===== src/rtl/switch_debouncer.sv =====
// Two-flop synchroniser plus a four-state qualification FSM that turns a
// bouncing switch level into a clean level with one-cycle rise/fall strobes.
//
// Ports:
//   clock    in  system clock, rising edge
//   reset    in  asynchronous, active-high
//   dataIn   in  raw asynchronous switch level
//   dataOut  out debounced level, registered
//   riseOut  out one-cycle strobe on the first cycle dataOut is 1
//   fallOut  out one-cycle strobe on the first cycle dataOut is 0 after 1
module switch_debouncer #(
    parameter int STABLE_CYCLES = 50000,
    parameter int CNT_WIDTH     = 16
) (
    input  logic clock,
    input  logic reset,
    input  logic dataIn,
    output logic dataOut,
    output logic riseOut,
    output logic fallOut
);

    typedef enum logic [1:0] {
        LOW       = 2'b00,
        WAIT_HIGH = 2'b01,
        HIGH      = 2'b10,
        WAIT_LOW  = 2'b11
    } state_t;

    // Count value reached after STABLE_CYCLES samples past the wait entry.
    localparam logic [CNT_WIDTH-1:0] LAST = CNT_WIDTH'(STABLE_CYCLES - 1);

    logic                 sync1;
    logic                 sync2;
    logic                 synced;
    state_t               state;
    state_t               next_state;
    logic [CNT_WIDTH-1:0] count;
    logic [CNT_WIDTH-1:0] next_count;
    logic                 data_next;
    logic                 rise_next;
    logic                 fall_next;

    assign synced = sync2;

    // Synchroniser: plain flop chain, nothing in between.
    always_ff @(posedge clock or posedge reset) begin
        if (reset) begin
            sync1 <= 1'b0;
            sync2 <= 1'b0;
        end else begin
            sync1 <= dataIn;
            sync2 <= sync1;
        end
    end

    // State, counter and registered outputs.
    always_ff @(posedge clock or posedge reset) begin
        if (reset) begin
            state   <= LOW;
            count   <= '0;
            dataOut <= 1'b0;
            riseOut <= 1'b0;
            fallOut <= 1'b0;
        end else begin
            state   <= next_state;
            count   <= next_count;
            dataOut <= data_next;
            riseOut <= rise_next;
            fallOut <= fall_next;
        end
    end

    // Next state and counter.
    always_comb begin
        next_state = state;
        next_count = count;
        case (state)
            LOW: begin
                if (synced) begin
                    next_state = WAIT_HIGH;
                    next_count = '0;
                end
            end
            WAIT_HIGH: begin
                if (!synced) begin
                    next_state = LOW;
                    next_count = '0;
                end else if (count == LAST) begin
                    next_state = HIGH;
                end else begin
                    next_count = count + CNT_WIDTH'(1);
                end
            end
            HIGH: begin
                if (!synced) begin
                    next_state = WAIT_LOW;
                    next_count = '0;
                end
            end
            WAIT_LOW: begin
                if (synced) begin
                    next_state = HIGH;
                    next_count = '0;
                end else if (count == LAST) begin
                    next_state = LOW;
                end else begin
                    next_count = count + CNT_WIDTH'(1);
                end
            end
            default: begin
                next_state = LOW;
                next_count = '0;
            end
        endcase
    end

    // Output values loaded together with the next state, so the strobes
    // land in the first cycle the new level is visible.
    always_comb begin
        data_next = (next_state == HIGH) || (next_state == WAIT_LOW);
        rise_next = (state == WAIT_HIGH) && (next_state == HIGH);
        fall_next = (state == WAIT_LOW) && (next_state == LOW);
    end

endmodule


===== config.mk =====
export PLATFORM = asap7
export DESIGN_NAME = switch_debouncer
export DESIGN_NICKNAME = d
export VERILOG_FILES = /design/src/rtl/switch_debouncer.sv
export SDC_FILE = /design/constraint.sdc
export NUM_CORES = 1
export LEC_CHECK = 0
export BUFFER_PORTS_ARGS = -buffer_cell BUFx2_ASAP7_75t_R
export CORE_MARGIN = 1
export CORE_UTILIZATION = 52
export CORNER = TC
export DETAILED_ROUTE_END_ITERATION = 10
export PLACE_DENSITY = 0.76
export REMOVE_ABC_BUFFERS = 1
export SYNTH_ARGS = -nofsm -noshare
export SYNTH_HDL_FRONTEND = slang
export SYNTH_SLANG_ARGS = --single-unit
export TNS_END_PERCENT = 100

===== constraint.sdc =====
# times in ps, capacitances in fF
create_clock -name clock -period 238 [get_ports clock]
set_clock_uncertainty 10 [all_clocks]
set_input_delay 23.8 -clock clock [delete_from_list [all_inputs] [get_ports clock]]
set_output_delay 23.8 -clock clock [all_outputs]
set_load 3 [all_outputs]

# Word-level counts from Yosys, hierarchy flattened
# Cells that the tools add are included.
[op_classes]
reduce_logical = 6
n_mux = 13
eq_ne = 8
n_addsub = 1
[ops]
columns = ["op", "count"]
rows = [
  ["two-way mux 16 bit", 5],
  ["case mux 16 bit (4 select lines)", 1],
  ["adder 16 x 1 -> 16 bit, second input constant", 1],
  ["== test 16 bit, second input constant", 1],
  ["two-way mux 2 bit", 6],
  ["== test 2 bit, second input constant", 4],
  ["case mux 2 bit (4 select lines)", 1],
  ["logical NOT 2 bit", 2],
  ["!= test 2 bit, second input constant", 2],
  ["== test 2 x 1 -> 1 bit, second input constant", 1],
  ["logical AND 1 bit", 2],
  ["AND reduction 2 bit", 1],
  ["logical OR 1 bit", 1],
]
[totals]
elab_cells = 35
inputBits = 3
register_bits = 23

# Logic depth before layout (Yosys ltp)
# Gate-level depths: netlist of run 1.
[logic_depth]
word_depth = 6
mapped_depth = 6

# Least setup slack after synthesis of run 1
# OpenSTA, ideal clock, no wires.
[synth_path]
path_type = "register -> register"
start = "register dataOut (netlist name)"
end = "register count[9]"
setup_slack_ps = -26.2
period_less_slack_ps = 264.2
arrival_time_ps = 235.5
path_stages_with_launch = 6
n_path_buf = 1
required_ps = 209.3
cell_sequence = "DFFASRHQNx1 > XNOR2x2 > BUFx3 > OR4x1 > XOR2x2 > AND2x2"
[synth_rtl]
columns = ["item", "line", "text"]
rows = [
  ["end signal: assignment", "67", "count <= next_count;"],
  ["end: declaration", "38", "logic [CNT_WIDTH-1:0] count;"],
]

# Worst setup path in the final report of run 1
[layout_path]
start = "register count[3]"
end = "register count[7]"
[layout_between]
elab_chain_len = 4
word_cells_on_any_way = 6
cone_classes = "add/sub (1); eq/ne (1); mux (4)"
[layout_lines]
columns = ["item", "line", "text"]
rows = [
  ["adder 16 x 1 -> 16 bit or == test 16 bit (tied branches)", "-", ""],
  ["two-way mux 16 bit *", "89, 105", ""],
  ["two-way mux 16 bit, on equally long branches", "102, 86", ""],
  ["case mux 16 bit (4 select lines) *", "78", "case (state)"],
]
# Mark *: on every way between the ends. The rest lies on a longest branch, timed or not.
# A chain may end at the register's enable or synchronous reset.

==> results of run 1 <==
[final timing paths]
path | start | end | slack [ps] | cells past startpoint
min in group clock | dataIn | sync1$_DFF_PP0_ | 10 | 4
hold reg to reg | sync1$_DFF_PP0_ | sync2$_DFF_PP0_ | 36 | 1
hold / removal | reset | dataOut$_DFF_PP0_ | 6 | 2
setup reg to reg | count[3]$_DFFE_PP0P_ | count[7]$_DFFE_PP0P_ | -22 | 5
setup / recovery | count[3]$_DFFE_PP0P_ | count[7]$_DFFE_PP0P_ | -22 | 5
max in group asynchronous | reset | riseOut$_DFF_PP0_ | 180 | 2
[worst max-delay path, stage by stage, from the launching register on]
cell and delay [ps]:
DFFASRHQNx1 73, BUFx3 26, OR5x1 51, OR3x1 36, XNOR2x2 31, AO21x1 18
[cells in the final DEF (no fill, tap or decap), types with 2 or more instances in the layout]
cell         Yosys  final
BUFx3            2     35
DFFASRHQNx1     22     22
TIEHIx1          1     22
INVx1           16     16
AND3x1          12     12
AO21x1          11     11
BUFx2            1     10
AND2x2           7      7
OR3x1            6      6
OR4x1            6      5
XNOR2x2          4      4
OR5x1            3      3
XOR2x2           3      3
AND4x1           4      3
NOR2x1           3      3
OAI21x1          3      3
NOR3x1           2      2
OA21x2           2      2
OR2x2            2      2
AO22x1           2      2
AO32x1           2      2
AOI21x1          2      2
NAND2x1          3      2
BUFx6f           1      2
[report_power, final]
| part | switching (mW) | total (mW) | leakage [nW] | internal, mW |
|---|---|---|---|---|
| sequential | 0.00106 | 0.0664 | 3.23 | 0.0653 |
| clock | 0.0339 | 0.0611 | 0.443 | 0.0271 |
| combinational | 0.0154 | 0.0267 | 17.2 | 0.0112 |
[logic make-up (layout without fill, tap and decap cells)]
logic type,Yosys count,count (layout),synth area share (%)
DFF,22,22,46.4
AOI/OAI and AO/OA,24,24,14.1
other,1,22,0.243
and+or+nand+nor,50,51,27.0
buffers and inverters,20,65,6.08
xor gates and xnor gates,7,7,6.24
[area by class of cell]
type / instances / share of cell area (%)
multi-input cells: 82 / 36.3
flip-flops and latches: 22 / 34.1
repair buffers: 45 / 16.3
well taps: 42 / 5.00
tie cells: 22 / 3.93
inverters: 16 / 2.86
clock buffers: 4 / 1.61
[sequential cells by signal, indices dropped and copies added (netlist names)]
| name | count |
|---|---|
| count | 16 |
| dataOut | 1 |
| fallOut | 1 |
| riseOut | 1 |
| state | 1 |
| sync1 | 1 |
| sync2 | 1 |
[cell usage after synthesis]
library cell and number:
AND2x2 7, AND3x1 12, AND4x1 4, AND5x1 1, AO21x1 11, AO22x1 2, AO32x1 2, AOI211x1 1
AOI21x1 2, BUFx2 1, BUFx3 2, BUFx6f 1, DFFASRHQNx1 22, INVx1 16, NAND2x1 3, NAND3x1 1
NOR2x1 3, NOR3x1 2, OA211x2 1, OA21x2 2, OAI21x1 3, OR2x2 2, OR3x1 6, OR4x1 6
OR5x1 3, TIEHIx1 1, XNOR2x2 4, XOR2x2 3
[metrics by stage]
step	utilization, %	total power [mW]	hold slack (ps)	worst slack (ps)
CTS	73.3	0.153	5.93	-18.8
global route	74.0	0.158	7.99	-25.2
floorplan	-	0.0841	3.42	-28.2
detailed placement	68.5	0.0921	19.3	-19.0
global placement	68.5	0.0916	19.3	-15.7
finish	74.0	0.154	5.69	-21.9
[per-layer routing]
metal  part of all wire (%)  global-route usage (%)  vias up
M1                        -                       -      547
M4                      8.1                    1.04        8
M7                        0                       0        -
M5                      1.9                    1.87        0
M2                       32                    15.6      768
M3                       57                    19.9       90
M6                        0                       0        0
[timing repair]
action                                  4_1_cts  5_1_grt
pin swaps                                    13        7
setup buffers                                 7        1
hold buffers                                  3        0
cloned                                        0        1
endpoints found under the setup margin       18       21
gates resized for setup                       7        1
endpoints found under the hold margin         1        0
==> results_dict.tcl, run 1 <==
set metrics [dict create \
    run_status "finished with violations" \
    failing_checks "setup timing" \
    syn_area_um2 18.0 \
    slack_of_the_critical_path_ps -21.9 \
    grt_pass1_vias 1390 \
    hold_violations_final 0 \
    avgSynthCellArea_um2 0.145 \
    setup_violations 17 \
    critical_path.endpoint_type "flop" \
    h-tree-depth 1 \
    synthesis.instances 124 \
    share_of_cells_above_drive_strength_1_pct 38.2 \
    antenna_violating_nets_post_route 0 \
    numCtsBuffers 3 \
    final-instance-count-excl-fill 233 \
    worstSetupStartpointType "flop" \
    timing.fmax_mhz 3850 \
    wire_length_of_the_first_global_routing_pass_um 614 \
    leftover_overflow_at_the_end_of_global_routing 0 \
    die_ht_um 7.88 \
    p_leak_nw 20.8 \
    routabilityCongestion 0.489 \
    wirelength_m2_um 118 \
    nets 195 \
    place.port_buffers 5 \
    die_area_um2 62.1 \
    m3WireLength_um 212 \
    place_inst 217 \
    biggest_area_contributors_in_the_synthesized_netlist "DFFASRHQNx1 (46%), AND3x1 (5.8%), AO21x1 (5.3%), INVx1 (3.9%), XNOR2x2 (3.6%)" \
    rsz0062_at_grt "true" \
    worst-slew-pin-transition_ps 188 \
    buffer_levels_on_the_longest_clock_path 2 \
    cts_tree "built" \
    hold_class "in -> async" \
    finalCriticalPeriod_ps 260 \
    clock_latency_ps 49 \
    critical_path_rt_ps 262 \
    multi_input_comb_area_um2 8.88 \
    initial_core_util_pct 54.4 \
    cts_root_buffer "BUFx2" \
    wl_um 369 \
    slew_violations 0 \
    drt_drc_violations_left 0 \
    maximum_number_of_pins_on_one_net_before_global_route_repair 23 \
    synth.yosys.seq_area_share_pct 46.4 \
    route.detailed.vias_per_inst 6.06 \
    yosys_register_bits 22 \
    via_count 1413 \
    die_width_um 7.88 \
    synthDominantAreaCellType "DFFASRHQNx1" \
    worst_slew_margin_rel_pct 41.2 \
    drt_first_pass_iters 3 \
    route.detailed.wl_per_inst_um 1.58 \
    postPlaceCellArea_um2 22.6 \
    dr_wl_m4_um 30 \
    power_density_nw_per_um2 6300 \
    drt_iter0_drc 38 \
    wp_data_arrival_ps 284 \
    clkSinkCount 22 \
    row_count 21 \
    area.growth.synth_to_final_pct 36.1 \
    stdcell_area_um2 24.5 \
    critical_path.max_fanout 3 \
    grtUsageTotal_pct 8.01 \
    num_io_pins 6 \
    cap_viol_max_count 0 \
    synth.distinct_cells 28 \
    synth_top_area_share_pct 46.4 \
    critPathKind "reg -> reg" \
    synth_warnings 1 \
    sequential_cell_area_um2 8.34 \
    diodes 0 \
    path_clk_slew_ps 38 \
    final.period_utilization_pct 109 \
    final.setup.tns_ps -161 \
    detailedPlacementHpwl_um 274 \
    ir_worst_vdd_mv 5.06 \
    final_layout_fill_cell_count 150 \
    floorplan.core_area_um2 33.1 \
]
Power figures use the tool's default switching activity.
==> inputs of run 2 (changes only) <==
--- a/config.mk
+++ b/config.mk
@@ -7,10 +7,10 @@
 export LEC_CHECK = 0
 export BUFFER_PORTS_ARGS = -buffer_cell BUFx2_ASAP7_75t_R
 export CORE_MARGIN = 1
-export CORE_UTILIZATION = 52
+export CORE_UTILIZATION = 54
 export CORNER = TC
 export DETAILED_ROUTE_END_ITERATION = 10
-export PLACE_DENSITY = 0.76
+export PLACE_DENSITY = 0.78
 export REMOVE_ABC_BUFFERS = 1
 export SYNTH_ARGS = -nofsm -noshare
 export SYNTH_HDL_FRONTEND = slang
==> run 2 against run 1 <==
  * The run still ends with setup timing unresolved
  * Core utilization grew 2.4 points
  * First-iteration DRC count shrank 16%
  * Sequential share of layout area shrank 0.46 points
  * Combinational power grew 5%
  * Fmax grew 0.90%
  * Worst setup slack gained 2.3 ps
  * Critical path depth is the same
  * Clock power shrank 2%
  * Largest power group unchanged
==> results_dict.tcl, run 2 (synthesis gave the netlist of run 1 again) <==
set metrics [dict create \
    detailedPlacementHpwl_um 261 \
    nets 197 \
    slack_of_the_critical_path_ps -19.6 \
    via_count 1500 \
    antenna_violating_nets_post_route 0 \
    hold_violations_final 0 \
    buffer_levels_on_the_longest_clock_path 2 \
    most-common-layout-cells "BUFx3 (36), DFFASRHQNx1 (22), TIEHIx1 (22)" \
    drt_drc_violations_left 0 \
    cp_slowest_cell "DFFASRHQNx1" \
    timing.fmax_mhz 3880 \
    wl_um 391 \
    power_density_nw_per_um2 6220 \
    num_io_pins 6 \
    area.growth.synth_to_final_pct 37.9 \
    cell_chain_critical_path "OR4x2, BUFx6f, NOR3x2, AO21x1, AND3x1" \
    grt_pass1_vias 1446 \
    maximum_number_of_pins_on_one_net_before_global_route_repair 23 \
    clock_latency_ps 48 \
    rsz0062_at_grt "true" \
    grtUsageTotal_pct 8.28 \
    wire_length_of_the_first_global_routing_pass_um 637 \
    diodes 0 \
    critical_path.endpoint_type "flop" \
    pwr-share-comb_pct 18.2 \
    run_status "finished with violations" \
    final.setup.tns_ps -192 \
    leftover_overflow_at_the_end_of_global_routing 0 \
    power_mw 0.154 \
    routabilityCongestion 0.510 \
    row_count 21 \
    postPlaceCellArea_um2 22.5 \
    critical_path.max_fanout 7 \
    worstPathBufferInverterCount 1 \
    clock_power_share_pct 38.6 \
    fin_hold_ws_ps 8.02 \
    hold_class "in -> async" \
    place_inst 215 \
    failing_checks "setup timing" \
    final_layout_fill_cell_count 139 \
    floorplan.core_area_um2 32.5 \
    path_clk_slew_ps 37 \
    drt_first_pass_iters 2 \
    slew_violations 0 \
    wp_data_arrival_ps 279 \
    clkSinkCount 22 \
    final.period_utilization_pct 108 \
    layout_commonest_cell "BUFx3" \
    worst-slew-pin-transition_ps 190 \
    drt_iter0_drc 32 \
    cap_viol_max_count 0 \
    route.detailed.vias_per_inst 6.38 \
    worst_slew_margin_rel_pct 40.6 \
    cts_tree "built" \
    sequentialPowerShare_pct 43.2 \
    worstSetupStartpointType "flop" \
    final-instance-count-excl-fill 235 \
    cts_root_buffer "BUFx2" \
    critical_path_rt_ps 259 \
    die_width_um 7.77 \
    route.detailed.wl_per_inst_um 1.66 \
    die_ht_um 7.77 \
    critical-path-max-stage-delay_ps 71 \
    grt-busiest-layer "M3" \
    place.port_buffers 5 \
    reg2reg_slack_ps -20 \
    h-tree-depth 1 \
    ir_worst_vdd_mv 5.01 \
    die_area_um2 60.4 \
    finalCriticalPeriod_ps 258 \
    share_of_cells_above_drive_strength_1_pct 39.9 \
    critPathKind "reg -> reg" \
    use_m4_pct 2.24 \
    stdcell_area_um2 24.8 \
    power.net_switching_mw 0.0497 \
    initial_core_util_pct 55.4 \
    largest_reg_flops 16 \
    power.share.switching_pct 32.2 \
    p_leak_nw 21.5 \
    m2_demand_to_capacity_share_in_global_routing_pct 17.6 \
    worst_path_dominant_cell_family "simple AND/OR/NAND/NOR gates" \
    setup_violations 17 \
    gr-usage-m3_pct 18.9 \
    regMostFlops "count" \
    internal_power_mw 0.105 \
    numCtsBuffers 3 \
]
## run 2: layout make-up
cell class,count,area [um^2],share of cell area (%)
tap,42,1.22,4.94
timing repair buffer,47,4.17,16.8
sequential,22,8.34,33.6
inverter,16,0.700,2.82
tie,22,0.962,3.88
multi-input combinational,82,9.03,36.4
clock buffer,4,0.394,1.59
## run 2: stage by stage
step           setup WS [ps]  utilization (%)
2_1_floorplan          -28.2                -
3_3_place_gp           -27.9             69.2
3_5_place_dp           -34.5             69.2
4_1_cts                -19.1             74.6
5_1_grt                -23.0             76.5
6_report               -19.6             76.5
## run 2: power by group through the flow
stage | logic [mW] | clock network (mW) | registers (mW)
5_1_grt | 0.0290 | 0.0639 | 0.0666
3_5_place_dp | 0.0230 | 0 | 0.0690
4_1_cts | 0.0269 | 0.0607 | 0.0665
2_1_floorplan | 0.0137 | 0 | 0.0704
6_report | 0.0281 | 0.0596 | 0.0666
3_3_place_gp | 0.0226 | 0 | 0.0690
## run 2: what timing repair did
action,4_1_cts,5_1_grt
endpoints found under the hold margin,1,0
cloned,1,0
pin swaps,17,20
setup endpoints to repair,19,20
gates resized for setup,7,3
setup buffers,9,3
hold buffers,3,0
## run 2: path summary, 6_finish.rpt
kind / endpoint / startpoint / cells after the start
hold / removal: count[13]$_DFFE_PP0P_ / reset / 2
min in group clock: sync1$_DFF_PP0_ / dataIn / 4
setup / recovery: count[1]$_DFFE_PP0P_ / count[2]$_DFFE_PP0P_ / 5
max in group asynchronous: count[12]$_DFFE_PP0P_ / reset / 2
hold reg to reg: sync2$_DFF_PP0_ / sync1$_DFF_PP0_ / 1
setup reg to reg: count[1]$_DFFE_PP0P_ / count[2]$_DFFE_PP0P_ / 5
## run 2: layer usage
layer	routed length, um	share of wire (%)
M3	215	55
M7	0	0
M6	0	0
M4	38	9.7
M2	131	34
M5	5	1.3
==> inputs of run 3 (changes only) <==
==> config.mk (replaced) <==
export PLATFORM = asap7
export DESIGN_NAME = switch_debouncer
export DESIGN_NICKNAME = d
export VERILOG_FILES = /design/src/rtl/switch_debouncer.sv
export SDC_FILE = /design/constraint.sdc
export NUM_CORES = 1
export LEC_CHECK = 0
export BUFFER_PORTS_ARGS = -buffer_cell BUFx4_ASAP7_75t_R
export CELL_PAD_IN_SITES_DETAIL_PLACEMENT = 1
export CELL_PAD_IN_SITES_GLOBAL_PLACEMENT = 2
export CORE_MARGIN = 1
export CORE_UTILIZATION = 38
export CORNER = TC
export DETAILED_ROUTE_END_ITERATION = 10
export PLACE_DENSITY = 0.79
export REMOVE_ABC_BUFFERS = 1
export SLEW_MARGIN = 20
export SYNTH_ARGS = -nofsm -noshare
export SYNTH_HDL_FRONTEND = slang
export SYNTH_SLANG_ARGS = --single-unit
export TNS_END_PERCENT = 100
==> run 3 against run 2 <==
  * The run ends with hold timing, setup timing unresolved
  * Clock power shrank 14%
  * Non-clock buffer count grew 1
  * Design area is essentially flat
  * Critical path type unchanged
  * Highest routed layer unchanged
==> results_dict.tcl, run 3 (synthesis gave the netlist of run 1 again) <==
set metrics [dict create \
    run_status "finished with violations" \
    leftover_overflow_at_the_end_of_global_routing 0 \
    setup_violations 15 \
    power_density_nw_per_um2 5870 \
    sequential_cell_area_um2 8.34 \
    h-tree-depth 1 \
    hold_class "in -> async" \
    clkSinkCount 22 \
    regMostFlops "count" \
    die_width_um 8.88 \
    p_leak_nw 21.2 \
    grtUsageTotal_pct 6.56 \
    layout_commonest_cell "BUFx3" \
    cap_viol_max_count 0 \
    place_inst 224 \
    detailedPlacementHpwl_um 305 \
    path_clk_slew_ps 42 \
    via_count 1414 \
    wl_um 402 \
    ir_worst_vdd_mv 1.73 \
    share_of_cells_above_drive_strength_1_pct 39.4 \
    cts_tree "built" \
    worstSetupStartpointType "flop" \
    most-common-layout-cells "BUFx3 (39), DFFASRHQNx1 (22), TIEHIx1 (22)" \
    rsz0062_at_grt "true" \
    buffer_levels_on_the_longest_clock_path 2 \
    drt_iter0_drc 21 \
    drt_first_pass_iters 2 \
    placement.setup.worst_slack_ps -18.7 \
    floorplan.core_area_um2 45.9 \
    slack_of_the_critical_path_ps -19.4 \
    worst_r2r_path_depth 4 \
    finalCriticalPeriod_ps 257 \
    multi_input_comb_area_um2 8.86 \
    route.detailed.vias_per_inst 5.82 \
    num_io_pins 6 \
    wire_length_of_the_first_global_routing_pass_um 647 \
    grt_pass1_vias 1387 \
    nets 197 \
    route.detailed.wl_per_inst_um 1.65 \
    cts_root_buffer "BUFx2" \
    numCtsBuffers 3 \
    fin_hold_ws_ps -1.41 \
    clock_latency_ps 50 \
    m3WireLength_um 231 \
    die_ht_um 8.88 \
    row_count 25 \
    critPathKind "reg -> reg" \
    dr_wl_m4_um 17 \
    largest_reg_flops 16 \
    maximum_number_of_pins_on_one_net_before_global_route_repair 14 \
    critical_path.max_fanout 8 \
    hold_violations_final 3 \
    worst_slew_margin_rel_pct 71.2 \
    routabilityCongestion 0.507 \
    area.growth.synth_to_final_pct 38.0 \
    diodes 0 \
    timing.fmax_mhz 3880 \
    initial_core_util_pct 39.2 \
    place.port_buffers 5 \
    final.period_utilization_pct 108 \
    antenna_violating_nets_post_route 0 \
    failing_checks "hold timing, setup timing" \
    wp_data_arrival_ps 283 \
    final_layout_fill_cell_count 343 \
    layout.core_utilization_pct 54.1 \
    final-instance-count-excl-fill 243 \
    die_area_um2 78.9 \
    wirelength_m2_um 150 \
    slew_violations 0 \
    critical_path_rt_ps 263 \
    drt_drc_violations_left 0 \
    critical_path.endpoint_type "flop" \
    worst-slew-pin-transition_ps 92.2 \
]
[run 3: path summary, 6_finish.rpt]
check | startpoint | endpoint | slack, ps
max in group asynchronous | reset | count[7]$_DFFE_PP0P_ | 142
max reg2reg | sync2$_DFF_PP0_ | count[11]$_DFFE_PP0P_ | -19
min | reset | dataOut$_DFF_PP0_ | -1
min in group clock | dataIn | sync1$_DFF_PP0_ | 15
min reg2reg | sync1$_DFF_PP0_ | sync2$_DFF_PP0_ | 38
max | sync2$_DFF_PP0_ | count[11]$_DFFE_PP0P_ | -19
[run 3: area by class of cell]
cell class              count  area share (%)
flip-flops and latches     22            33.6
multi-input cells          81            35.7
clock inverters             1           0.294
tie cells                  22            3.88
clock buffers               3           0.881
repair buffers             48            17.0
inverters                  16            2.82
well taps                  50            5.87
[run 3: power by group]
group          switching [mW]  internal, mW  total [mW]  leakage (nW)
Combinational          0.0158        0.0125      0.0283          17.7
Sequential            0.00116        0.0652      0.0664          3.23
Clock                  0.0362        0.0149      0.0511         0.281
Total                  0.0532        0.0927       0.146          21.2
[run 3: stage by stage]
| stage | cell area (um^2) | total power [mW] | hold slack, ps | setup TNS (ps) |
|---|---|---|---|---|
| after floorplan | 18.5 | 0.0841 | 3.42 | -223 |
| after global placement | 22.9 | 0.0922 | 26.4 | -119 |
| after detailed placement | 22.9 | 0.0928 | 26.5 | -150 |
| after CTS | 24.3 | 0.144 | 1.20 | -138 |
| after global routing | 24.8 | 0.149 | 2.65 | -228 |
| final | 24.8 | 0.146 | -1.41 | -143 |
[run 3: repair_timing]
| action | 4_1_cts | 5_1_grt |
|---|---|---|
| setup buffers | 8 | 3 |
| hold endpoints to repair | 11 | 0 |
| resized for setup | 3 | 4 |
| pin swaps | 16 | 10 |
| endpoints found under the setup margin | 18 | 19 |
| hold buffers | 4 | 0 |
| cloned | 0 | 0 |
[run 3: metal layers]
layer | vias to the layer above | share of wire (%) | GRT usage [%]
M7 | - | 0 | 0
M6 | 0 | 0 | 0
M5 | 0 | 0.75 | 1.33
M4 | 6 | 4.2 | 1.06
M3 | 41 | 57 | 15.1
M2 | 817 | 37 | 13.9
M1 | 550 | - | -
[run 3: worst max-delay path, cell delays in order, from the launching register on]
cell,delay [ps]
DFFASRHQNx1,75
XNOR2x2,54
OR4x1,47
XOR2x2,36
AND2x2,19
